--- src/rtl/spawn_time_scheduler_if.sv ---
// ---------------------------------------------------------------------------
// spawn_time_scheduler_if
//   Spawn-timing ROM read port that the attack and platform streams share.
//   The scheduler drives the request side; the timing ROM answers with the
//   delay of the addressed object a fixed number of cycles later.
//
// Signals
//   rom_req    one-cycle read strobe (scheduler -> ROM)
//   rom_sel    table select, 0 = attack, 1 = platform (scheduler -> ROM)
//   rom_addr   object index low bits (scheduler -> ROM)
//   rom_delay  delay in ROM units (ROM -> scheduler)
//
// Modports
//   master  scheduler side
//   slave   ROM side
// ---------------------------------------------------------------------------
interface spawn_time_scheduler_if #(
  parameter int ROM_ADDR_W = 10
);
  logic                  rom_req;
  logic                  rom_sel;
  logic [ROM_ADDR_W-1:0] rom_addr;
  logic [15:0]           rom_delay;

  modport master (
    output rom_req,
    output rom_sel,
    output rom_addr,
    input  rom_delay
  );

  modport slave (
    input  rom_req,
    input  rom_sel,
    input  rom_addr,
    output rom_delay
  );
endinterface

--- src/rtl/spawn_time_scheduler.sv ---
// ---------------------------------------------------------------------------
// spawn_time_scheduler
//   Works out the next spawn time for the attack and platform streams of
//   game_runtime. A stream asks for a new time by pulling its sync line low.
//   The block picks one stream, reads that object's delay through the shared
//   timing ROM port, adds delay*TIME_SCALE to the current time (saturating),
//   and pulses the matching update line.
//
// Ports
//   clk                   system clock
//   reset_n               asynchronous active-low reset
//   current_time          runtime clock in centiseconds
//   sync_attack_time      low = attack stream requests a new time
//   sync_platform_time    low = platform stream requests a new time
//   attack_i              attack object index
//   platform_i            platform object index
//   is_reset_stage        stage flush: aborts an in-flight lookup, blocks grants
//   rom                   shared timing ROM port (master side)
//   next_attack_time      scheduled attack spawn time
//   next_platform_time    scheduled platform spawn time
//   update_attack_time    one-cycle pulse, next_attack_time written
//   update_platform_time  one-cycle pulse, next_platform_time written
//   busy                  high whenever a lookup is in progress
//
// Configuration
//   SPAWN_ATTACK_PRIORITY_EN  defined: attack always wins a tie.
//                             undefined (default): round-robin between streams.
// ---------------------------------------------------------------------------
module spawn_time_scheduler #(
  parameter int MAXIMUM_TIMES           = 30,
  parameter int MAXIMUM_ATTACK_OBJECT   = 20,
  parameter int MAXIMUM_PLATFORM_OBJECT = 20,
  parameter int ROM_ADDR_W              = 10,
  parameter int ROM_LATENCY             = 2,
  parameter int TIME_SCALE              = 10
) (
  input  logic                               clk,
  input  logic                               reset_n,
  input  logic [MAXIMUM_TIMES-1:0]           current_time,
  input  logic                               sync_attack_time,
  input  logic                               sync_platform_time,
  input  logic [MAXIMUM_ATTACK_OBJECT-1:0]   attack_i,
  input  logic [MAXIMUM_PLATFORM_OBJECT-1:0] platform_i,
  input  logic                               is_reset_stage,
  spawn_time_scheduler_if.master             rom,
  output logic [MAXIMUM_TIMES-1:0]           next_attack_time,
  output logic [MAXIMUM_TIMES-1:0]           next_platform_time,
  output logic                               update_attack_time,
  output logic                               update_platform_time,
  output logic                               busy
);

  localparam int CNT_W  = (ROM_LATENCY > 1) ? $clog2(ROM_LATENCY) : 1;
  localparam int WIDE_W = MAXIMUM_TIMES + 8;
  localparam logic [CNT_W-1:0] WAIT_INIT = CNT_W'(ROM_LATENCY - 1);

  typedef enum logic [1:0] {
    IDLE,
    ISSUE,
    WAIT,
    CALC
  } state_t;

  state_t                   state;
  logic                     served_attack;
  logic                     served_platform;
  logic                     grant_platform;
  logic [MAXIMUM_TIMES-1:0] base_time;
  logic [15:0]              delay_q;
  logic [CNT_W-1:0]         wait_cnt;
`ifndef SPAWN_ATTACK_PRIORITY_EN
  logic                     last_grant;
`endif

  logic                     pending_attack;
  logic                     pending_platform;
  logic                     pick_platform;
  logic [WIDE_W-1:0]        sum_wide;
  logic [MAXIMUM_TIMES-1:0] sat_time;

  // Only the low index bits address the ROM; the upper bits are deliberately dropped.
  logic unused_index_bits;
  assign unused_index_bits = ^{attack_i[MAXIMUM_ATTACK_OBJECT-1:ROM_ADDR_W],
                               platform_i[MAXIMUM_PLATFORM_OBJECT-1:ROM_ADDR_W]};

  // A stream is pending while its sync line is low, it has not yet been served
  // for this request, and no stage flush is in progress.
  always_comb begin
    pending_attack   = !sync_attack_time && !served_attack && !is_reset_stage;
    pending_platform = !sync_platform_time && !served_platform && !is_reset_stage;
    pick_platform    = 1'b0;
`ifdef SPAWN_ATTACK_PRIORITY_EN
    pick_platform = !pending_attack;
`else
    if (pending_attack && pending_platform) begin
      pick_platform = !last_grant;
    end else begin
      pick_platform = !pending_attack;
    end
`endif
  end

  // Spawn time = latched base + delay * scale, computed wide enough to see
  // any carry out of the time width, then clamped to all-ones.
  always_comb begin
    sum_wide = WIDE_W'(base_time) + WIDE_W'(delay_q) * WIDE_W'(TIME_SCALE);
    sat_time = sum_wide[MAXIMUM_TIMES-1:0];
    if (|sum_wide[WIDE_W-1:MAXIMUM_TIMES]) begin
      sat_time = '1;
    end
  end

  // Lookup FSM with all outputs registered. rom_sel/rom_addr are only loaded
  // on a grant so the ROM never sees them change outside a request. Setting
  // the served flag together with the update pulse stops the still-low sync
  // line from being granted again in the IDLE cycle that follows.
  always_ff @(posedge clk or negedge reset_n) begin
    if (!reset_n) begin
      state                <= IDLE;
      served_attack        <= 1'b0;
      served_platform      <= 1'b0;
      grant_platform       <= 1'b0;
      base_time            <= '0;
      delay_q              <= '0;
      wait_cnt             <= '0;
      rom.rom_req          <= 1'b0;
      rom.rom_sel          <= 1'b0;
      rom.rom_addr         <= '0;
      next_attack_time     <= '0;
      next_platform_time   <= '0;
      update_attack_time   <= 1'b0;
      update_platform_time <= 1'b0;
      busy                 <= 1'b0;
`ifndef SPAWN_ATTACK_PRIORITY_EN
      last_grant           <= 1'b1;
`endif
    end else begin
      update_attack_time   <= 1'b0;
      update_platform_time <= 1'b0;
      rom.rom_req          <= 1'b0;

      if (sync_attack_time) begin
        served_attack <= 1'b0;
      end
      if (sync_platform_time) begin
        served_platform <= 1'b0;
      end

      case (state)
        IDLE: begin
          if (pending_attack || pending_platform) begin
            grant_platform <= pick_platform;
`ifndef SPAWN_ATTACK_PRIORITY_EN
            last_grant     <= pick_platform;
`endif
            rom.rom_req    <= 1'b1;
            rom.rom_sel    <= pick_platform;
            rom.rom_addr   <= pick_platform ? platform_i[ROM_ADDR_W-1:0]
                                            : attack_i[ROM_ADDR_W-1:0];
            busy           <= 1'b1;
            state          <= ISSUE;
          end
        end

        ISSUE: begin
          if (is_reset_stage) begin
            served_attack   <= 1'b0;
            served_platform <= 1'b0;
            busy            <= 1'b0;
            state           <= IDLE;
          end else begin
            base_time <= current_time;
            wait_cnt  <= WAIT_INIT;
            state     <= WAIT;
          end
        end

        WAIT: begin
          if (is_reset_stage) begin
            served_attack   <= 1'b0;
            served_platform <= 1'b0;
            busy            <= 1'b0;
            state           <= IDLE;
          end else if (wait_cnt == '0) begin
            delay_q <= rom.rom_delay;
            state   <= CALC;
          end else begin
            wait_cnt <= wait_cnt - 1'b1;
          end
        end

        CALC: begin
          if (is_reset_stage) begin
            served_attack   <= 1'b0;
            served_platform <= 1'b0;
          end else if (grant_platform) begin
            next_platform_time   <= sat_time;
            update_platform_time <= 1'b1;
            served_platform      <= 1'b1;
          end else begin
            next_attack_time   <= sat_time;
            update_attack_time <= 1'b1;
            served_attack      <= 1'b1;
          end
          busy  <= 1'b0;
          state <= IDLE;
        end

        default: begin
          busy  <= 1'b0;
          state <= IDLE;
        end
      endcase
    end
  end

endmodule

--- src/flat_wrapper.sv ---
// flat-port wrapper written by rule: the top's interface ports become plain ports
module spawn_time_scheduler_flat 
#(
  parameter int MAXIMUM_TIMES           = 30,
  parameter int MAXIMUM_ATTACK_OBJECT   = 20,
  parameter int MAXIMUM_PLATFORM_OBJECT = 20,
  parameter int ROM_ADDR_W              = 10,
  parameter int ROM_LATENCY             = 2,
  parameter int TIME_SCALE              = 10
)
  (clk, reset_n, current_time, sync_attack_time, sync_platform_time, attack_i, platform_i, is_reset_stage, next_attack_time, next_platform_time, update_attack_time, update_platform_time, busy, rom_rom_req, rom_rom_sel, rom_rom_addr, rom_rom_delay);
  spawn_time_scheduler_if #(.ROM_ADDR_W(ROM_ADDR_W)) rom_i ();
  input  logic clk;
  input  logic reset_n;
  input  logic [MAXIMUM_TIMES-1:0] current_time;
  input  logic sync_attack_time;
  input  logic sync_platform_time;
  input  logic [MAXIMUM_ATTACK_OBJECT-1:0] attack_i;
  input  logic [MAXIMUM_PLATFORM_OBJECT-1:0] platform_i;
  input  logic is_reset_stage;
  output logic [MAXIMUM_TIMES-1:0] next_attack_time;
  output logic [MAXIMUM_TIMES-1:0] next_platform_time;
  output logic update_attack_time;
  output logic update_platform_time;
  output logic busy;
  output wire logic [$bits(rom_i.rom_req)-1:0] rom_rom_req;
  output wire logic [$bits(rom_i.rom_sel)-1:0] rom_rom_sel;
  output wire logic [$bits(rom_i.rom_addr)-1:0] rom_rom_addr;
  input wire logic [$bits(rom_i.rom_delay)-1:0] rom_rom_delay;
  assign rom_rom_req = rom_i.rom_req;
  assign rom_rom_sel = rom_i.rom_sel;
  assign rom_rom_addr = rom_i.rom_addr;
  assign rom_i.rom_delay = rom_rom_delay;
  spawn_time_scheduler #(.MAXIMUM_TIMES(MAXIMUM_TIMES), .MAXIMUM_ATTACK_OBJECT(MAXIMUM_ATTACK_OBJECT), .MAXIMUM_PLATFORM_OBJECT(MAXIMUM_PLATFORM_OBJECT), .ROM_ADDR_W(ROM_ADDR_W), .ROM_LATENCY(ROM_LATENCY), .TIME_SCALE(TIME_SCALE)) u_core (.clk(clk), .reset_n(reset_n), .current_time(current_time), .sync_attack_time(sync_attack_time), .sync_platform_time(sync_platform_time), .attack_i(attack_i), .platform_i(platform_i), .is_reset_stage(is_reset_stage), .rom(rom_i), .next_attack_time(next_attack_time), .next_platform_time(next_platform_time), .update_attack_time(update_attack_time), .update_platform_time(update_platform_time), .busy(busy));
endmodule
--- config.mk ---
export PLATFORM = asap7
export DESIGN_NAME = spawn_time_scheduler_flat
export DESIGN_NICKNAME = d
export VERILOG_FILES = /design/src/rtl/spawn_time_scheduler_if.sv /design/src/rtl/spawn_time_scheduler.sv /design/src/flat_wrapper.sv
export SDC_FILE = /design/constraint.sdc
export NUM_CORES = 1
export LEC_CHECK = 0
export BUFFER_PORTS_ARGS = -buffer_cell BUFx2_ASAP7_75t_R
export CAP_MARGIN = 20
export CORE_MARGIN = 1
export CORE_UTILIZATION = 55
export CORNER = BC
export DETAILED_ROUTE_END_ITERATION = 10
export PLACE_DENSITY = 0.79
export SLEW_MARGIN = 20
export SYNTH_ARGS = -nofsm -noshare
export SYNTH_HDL_FRONTEND = slang
export SYNTH_SLANG_ARGS = --single-unit
--- constraint.sdc ---
# times in ps, capacitances in fF
create_clock -name clk -period 700 [get_ports clk]
set_input_delay 35 -clock clk [delete_from_list [all_inputs] [get_ports clk]]
set_output_delay 35 -clock clk [all_outputs]
set_load 1 [all_outputs]
==> results of run 1 <==
[worst max-delay path: stages, from the launching register on]
cell,delay [ps]
DFFASRHQNx1,87
XOR2x2,45
XOR2x2,24
AO21x2,25
AO211x2,24
AO22x2,27
XNOR2x1,23
XNOR2x1,24
OA21x2,22
OR3x1,21
AO21x1,34
OR2x2,51
NAND2x2,24
OA21x2,19
[per-layer routing]
metal / part of all wire [%] / wire length (µm) / global-route usage, % / vias to the layer above
M3: 48 / 1190 / 19.2 / 531
M6: 0 / 0 / 0 / 0
M5: 3.7 / 91 / 2.78 / 0
M1: - / - / - / 3733
M2: 39 / 950 / 24.4 / 5134
M4: 9.5 / 234 / 2.89 / 105
M7: 0 / 0 / 0 / -
[cells in the final DEF, fill, tap and decap left out, types with 3 or more instances in the layout]
cell / instances
AND2x2: 29
AND3x1: 30
AND4x1: 7
AO211x2: 4
AO21x1: 63
AO21x2: 4
AO22x1: 3
AOI211x1: 6
AOI21x1: 20
AOI22x1: 9
BUFx10: 16
BUFx2: 262
DFFASRHQNx1: 127
INVx1: 126
INVx4: 4
INVx5: 3
MAJx2: 23
NAND2x1: 77
NAND2x2: 8
NOR2x1: 47
OA211x2: 17
OA21x2: 80
OA22x2: 8
OA31x2: 6
OAI21x1: 13
OR2x2: 24
OR3x1: 48
OR4x1: 16
OR5x1: 5
TIEHIx1: 127
XNOR2x1: 7
XNOR2x2: 48
XOR2x2: 23
[cell type report]
class	instances	area share, %
timing repair buffer	265	12.4
sequential	127	30.4
tap	112	2.06
clock inverter	12	1.13
multi-input combinational	641	44.6
clock buffer	20	2.49
inverter	127	3.51
tie	127	3.50
[registers in the layout (all words and copies together), names as in the netlist, 2 cells and up]
signal / flops
u_core.state: 2
u_core.next_platform_time: 30
u_core.next_attack_time: 30
u_core.delay_q: 16
u_core.base_time: 30
u_core.rom.rom_addr: 10
[kinds of logic after synthesis]
kind of cell    share of synthesized area (%)
compound gates                           21.1
xor+xnor                                 9.71
fa+ha+maj                                2.48
buf+inv                                  8.50
flops                                    37.1
other cells                            0.0337
simple gates                             21.1
[through the flow]
step	setup WS, ps	util (%)	hold slack (ps)
detailed placement	225	62.0	38.7
global route	205	68.4	1.09
floorplan	305	-	9.21
global placement	229	62.0	38.8
finish	218	68.4	1.47
CTS	225	67.9	0.664
[final timing paths]
kind	depth (start not counted)	from	to	slack, ps
max	13	u_core.delay_q[4]	u_core.next_platform_time[6]	218
min	4	platform_i[9]	u_core.rom.rom_addr[9]	1
max reg2reg	13	u_core.delay_q[4]	u_core.next_platform_time[6]	218
min reg2reg	1	u_core.next_attack_time[27]	u_core.next_attack_time[27]	39
max in group asynchronous	5	reset_n	u_core.next_attack_time[22]	586
min in group asynchronous	3	reset_n	u_core.delay_q[5]	2
==> out/metrics.csv, run 1 <==
metric,value,unit
status,completed,
diodes,0,
stdcell_count,1431,
synth_cells,957,
synthArstFlopShare,100,%
io-pin-count,166,
synth_area_leaders,"DFFASRHQNx1 37%, OA21x2 6.3%, XNOR2x2 5.9%, NAND2x1 5.2%, AO21x1 4.2%",
rows,56,
gp_congestion,0.571,
die_x,17.4,µm
viasPerCell,6.64,
multiInputGateArea,70.7,µm²
crit_fanout,18,
fin_crit_sh,68.8,%
dpl_cell_area,144,µm²
syn_area_per_cell,0.136,µm²
postCtsSetupBuffers,0,
grt_pass1_wl,4.04,mm
vias,9503,
regArea,48.1,µm²
clock_path_buffers,2,
startpoint_type,register,
synth_top_cell_by_area,DFFASRHQNx1,
grt_use_total,10.0,%
tns,0,ps
numPortBuffers,145,
cts_htree_levels,4,
dr.first_iter.drc_count,273,
nNetsFinal,1398,
critPathCaptureType,register,
mappedNetlistArea,130,µm²
place_hpwl,1.77,mm
drtPass1Iterations,4,
ctsResizeCount,0,
overflow,0,
critPathKind,reg -> reg,
grt_max_degree,74,
clk-insertion-delay-late,63,ps
hold_viol,0,
die_h,17.4,µm
placed_cells,1280,
slew_viol_final,0,
path_clk_slew,13,ps
area_growth,22.1,%
fillCellCount,1248,
synth_seq_cells,127,
drive_gt1_share,44.0,%
synth.most_common_cell,DFFASRHQNx1,
die_area,302,µm²
holdBufCountCts,108,
required,747,ps
max-cap-violations,0,
numCtsBuffers,17,
synth_commonest_cells,"127 x DFFASRHQNx1, 126 x INVx1, 80 x OA21x2",
synthFlopType,DFFASRHQNx1,
routed_wirelength,2.47,mm
root_buffer,BUFx4,
seq_area_frac_synth,37.1,%
rsz0062_at_grt,false,
start_util,56.0,%
wl_per_cell,1.72,µm
cts_tree,built,
setup_viol,0,
fin_skew,4.74,ps
hold_class,in -> reg,
cp.arrival,528,ps
drc,0,
synth.distinct_cells,48,
core,232,µm²
grt_pass1_vias,8726,
yosysWarnings,1,
timing.fmax,2080,MHz
finalCriticalPeriod,482,ps
synth_top_cell_area_share,37.1,%
final_cell_area,159,µm²
slew_headroom,27.2,%
clock_sinks,127,
tightest_slew,233,ps
detail-route-antenna-nets,0,
Power of run 1 is not shown: default switching activity piles up to over one toggle a cycle in this logic, so the estimate is an artifact.
==> inputs of run 2 (changes only) <==
Clock period 700 ps to 470 ps, I/O delays scaled along.
==> out/metrics.csv, run 2 (synthesized netlist as in run 1, its figures left out) <==
metric,value,unit,change
grtUsagem3,20.9,%,+1.6 points
place_hpwl,1.81,mm,+1.9%
core,232,µm²,unchanged
grt_use_total,10.5,%,+0.48 points
timing.fmax,2250,MHz,+8.3%
rows,56,,unchanged
hold_class,in -> async,,
setup_viol,0,,unchanged
die_area,302,µm²,unchanged
postCtsSetupBuffers,0,,unchanged
overflow,0,,unchanged
status,"finished, violations left",,
area_growth,27.4,%,
cp.arrival,492,ps,-37 ps
drtPass1Iterations,4,,unchanged
start_util,56.0,%,unchanged
startpoint_type,register,,
tns,0,ps,unchanged
hold_ws,-1.60,ps,-3.08 ps
drive_gt1_share,47.3,%,+3.2 points
tightest_slew,210,ps,-22.4 ps
grt_pass1_wl,4.25,mm,+5.3%
hold_viol,3,,+3
m4_usage,2.62,%,-0.27 points
rsz0062_at_grt,false,,
numCtsBuffers,17,,unchanged
reg_top3,"u_core.base_time (30), u_core.next_attack_time (30), u_core.next_platform_time (30)",,
die_h,17.4,µm,unchanged
clock_sinks,127,,unchanged
cts_htree_levels,4,,unchanged
max-cap-violations,0,,unchanged
grt_busiest_layer,M2,,
slew_viol_final,0,,unchanged
slew_headroom,34.2,%,+7.0 points
critPathKind,reg -> reg,,
clock_path_buffers,2,,unchanged
required,517,ps,-230 ps
fin_skew,4.25,ps,-0.488 ps
mostFrequentLayoutCells,"328 x BUFx2, 127 x DFFASRHQNx1, 127 x TIEHIx1",,
clk-insertion-delay-late,63,ps,about the same
path_clk_slew,13,ps,about the same
postLayoutCoreUtil,71.4,%,+3.0 points
violations,negative hold slack,,
finalCriticalPeriod,445,ps,-36.9 ps
critPathCaptureType,register,,
diodes,0,,unchanged
fillCellCount,1205,,-3.4%
gp_congestion,0.568,,-0.51%
grtUsagem2,24.8,%,+0.41 points
wl_per_cell,1.71,µm,-0.72%
viasPerCell,6.50,,-2.1%
die_x,17.4,µm,unchanged
grt_pass1_vias,9182,,+5.2%
crit_fanout,16,,-2
io-pin-count,166,,unchanged
root_buffer,BUFx4,,
mostFrequentLayoutCell,BUFx2,,
drc,0,,unchanged
nNetsFinal,1479,,+5.8%
numPortBuffers,145,,unchanged
grt_max_degree,72,,-2.7%
vias,9831,,+3.5%
fin_crit_sh,94.7,%,+26 points
routed_wirelength,2.59,mm,+4.9%
dr.first_iter.drc_count,196,,-28%
detail-route-antenna-nets,0,,unchanged
cts_tree,built,,
## run 2: cell types whose count changed in the layout (fill, tap and decap cells not counted), sizes merged
cell | previous run | this run
BUF | 285 | 363
CKINVDC | 3 | 8
INV | 136 | 134
## run 2: through the flow
step           worst slack [ps]  std cells  area, µm²  hold WS, ps
6_report                   25.1       1512        165        -1.60
5_1_grt                    10.5       1512        165        0.138
4_1_cts                    26.9       1507        165       0.0512
3_5_place_dp               31.8       1296        145         38.3
3_3_place_gp               35.2       1296        145         38.2
2_1_floorplan              74.9       1083        135        -2.29
## run 2: final timing paths
path	start	to	slack, ps	cells after the start
hold reg to reg	u_core.rom.rom_addr[0]	u_core.rom.rom_addr[0]	39	1
setup / recovery	u_core.delay_q[5]	u_core.next_attack_time[3]	25	14
min in group clk	platform_i[3]	u_core.rom.rom_addr[3]	2	5
hold / removal	reset_n	u_core.base_time[14]	-2	3
max in group asynchronous	reset_n	u_core.next_attack_time[2]	377	4
setup reg to reg	u_core.delay_q[5]	u_core.next_attack_time[3]	25	14
## run 2: final cells by class
class / count / area (µm²) / area share, %
Multi-Input combinational cell: 641 / 70.7 / 42.7
Sequential cell: 127 / 48.1 / 29.1
Timing Repair Buffer: 346 / 25.5 / 15.4
Inverter: 127 / 5.57 / 3.37
Tie cell: 127 / 5.55 / 3.36
Clock buffer: 17 / 3.37 / 2.04
Clock inverter: 15 / 3.35 / 2.03
Tap cell: 112 / 3.27 / 1.97
## run 2: critical path, stage by stage (launching register included)
cell and delay (ps):
DFFASRHQNx1 69, INVx1 32, OR3x1 27, AO21x2 19
AO21x2 25, AO211x2 25, AO22x2 28, XNOR2x1 23
XNOR2x1 24, OA21x2 22, OR3x1 20, AO21x1 18
OR2x2 44, NAND2x2 22, OA21x2 19
## run 2: what timing repair did
item / in CTS / in global routing
gates resized for setup: 0 / 0
hold endpoints to repair: 116 / 5
hold buffers: 179 / 5
setup endpoints to repair: 0 / 0
## run 2: per-layer routing
metal | share of wire (%) | wire length [µm]
M7 | 0 | 0
M6 | 0 | 0
M4 | 9.2 | 237
M3 | 49 | 1260
M5 | 4.4 | 113
M2 | 38 | 975
Power of run 2 is left out for the same reason.
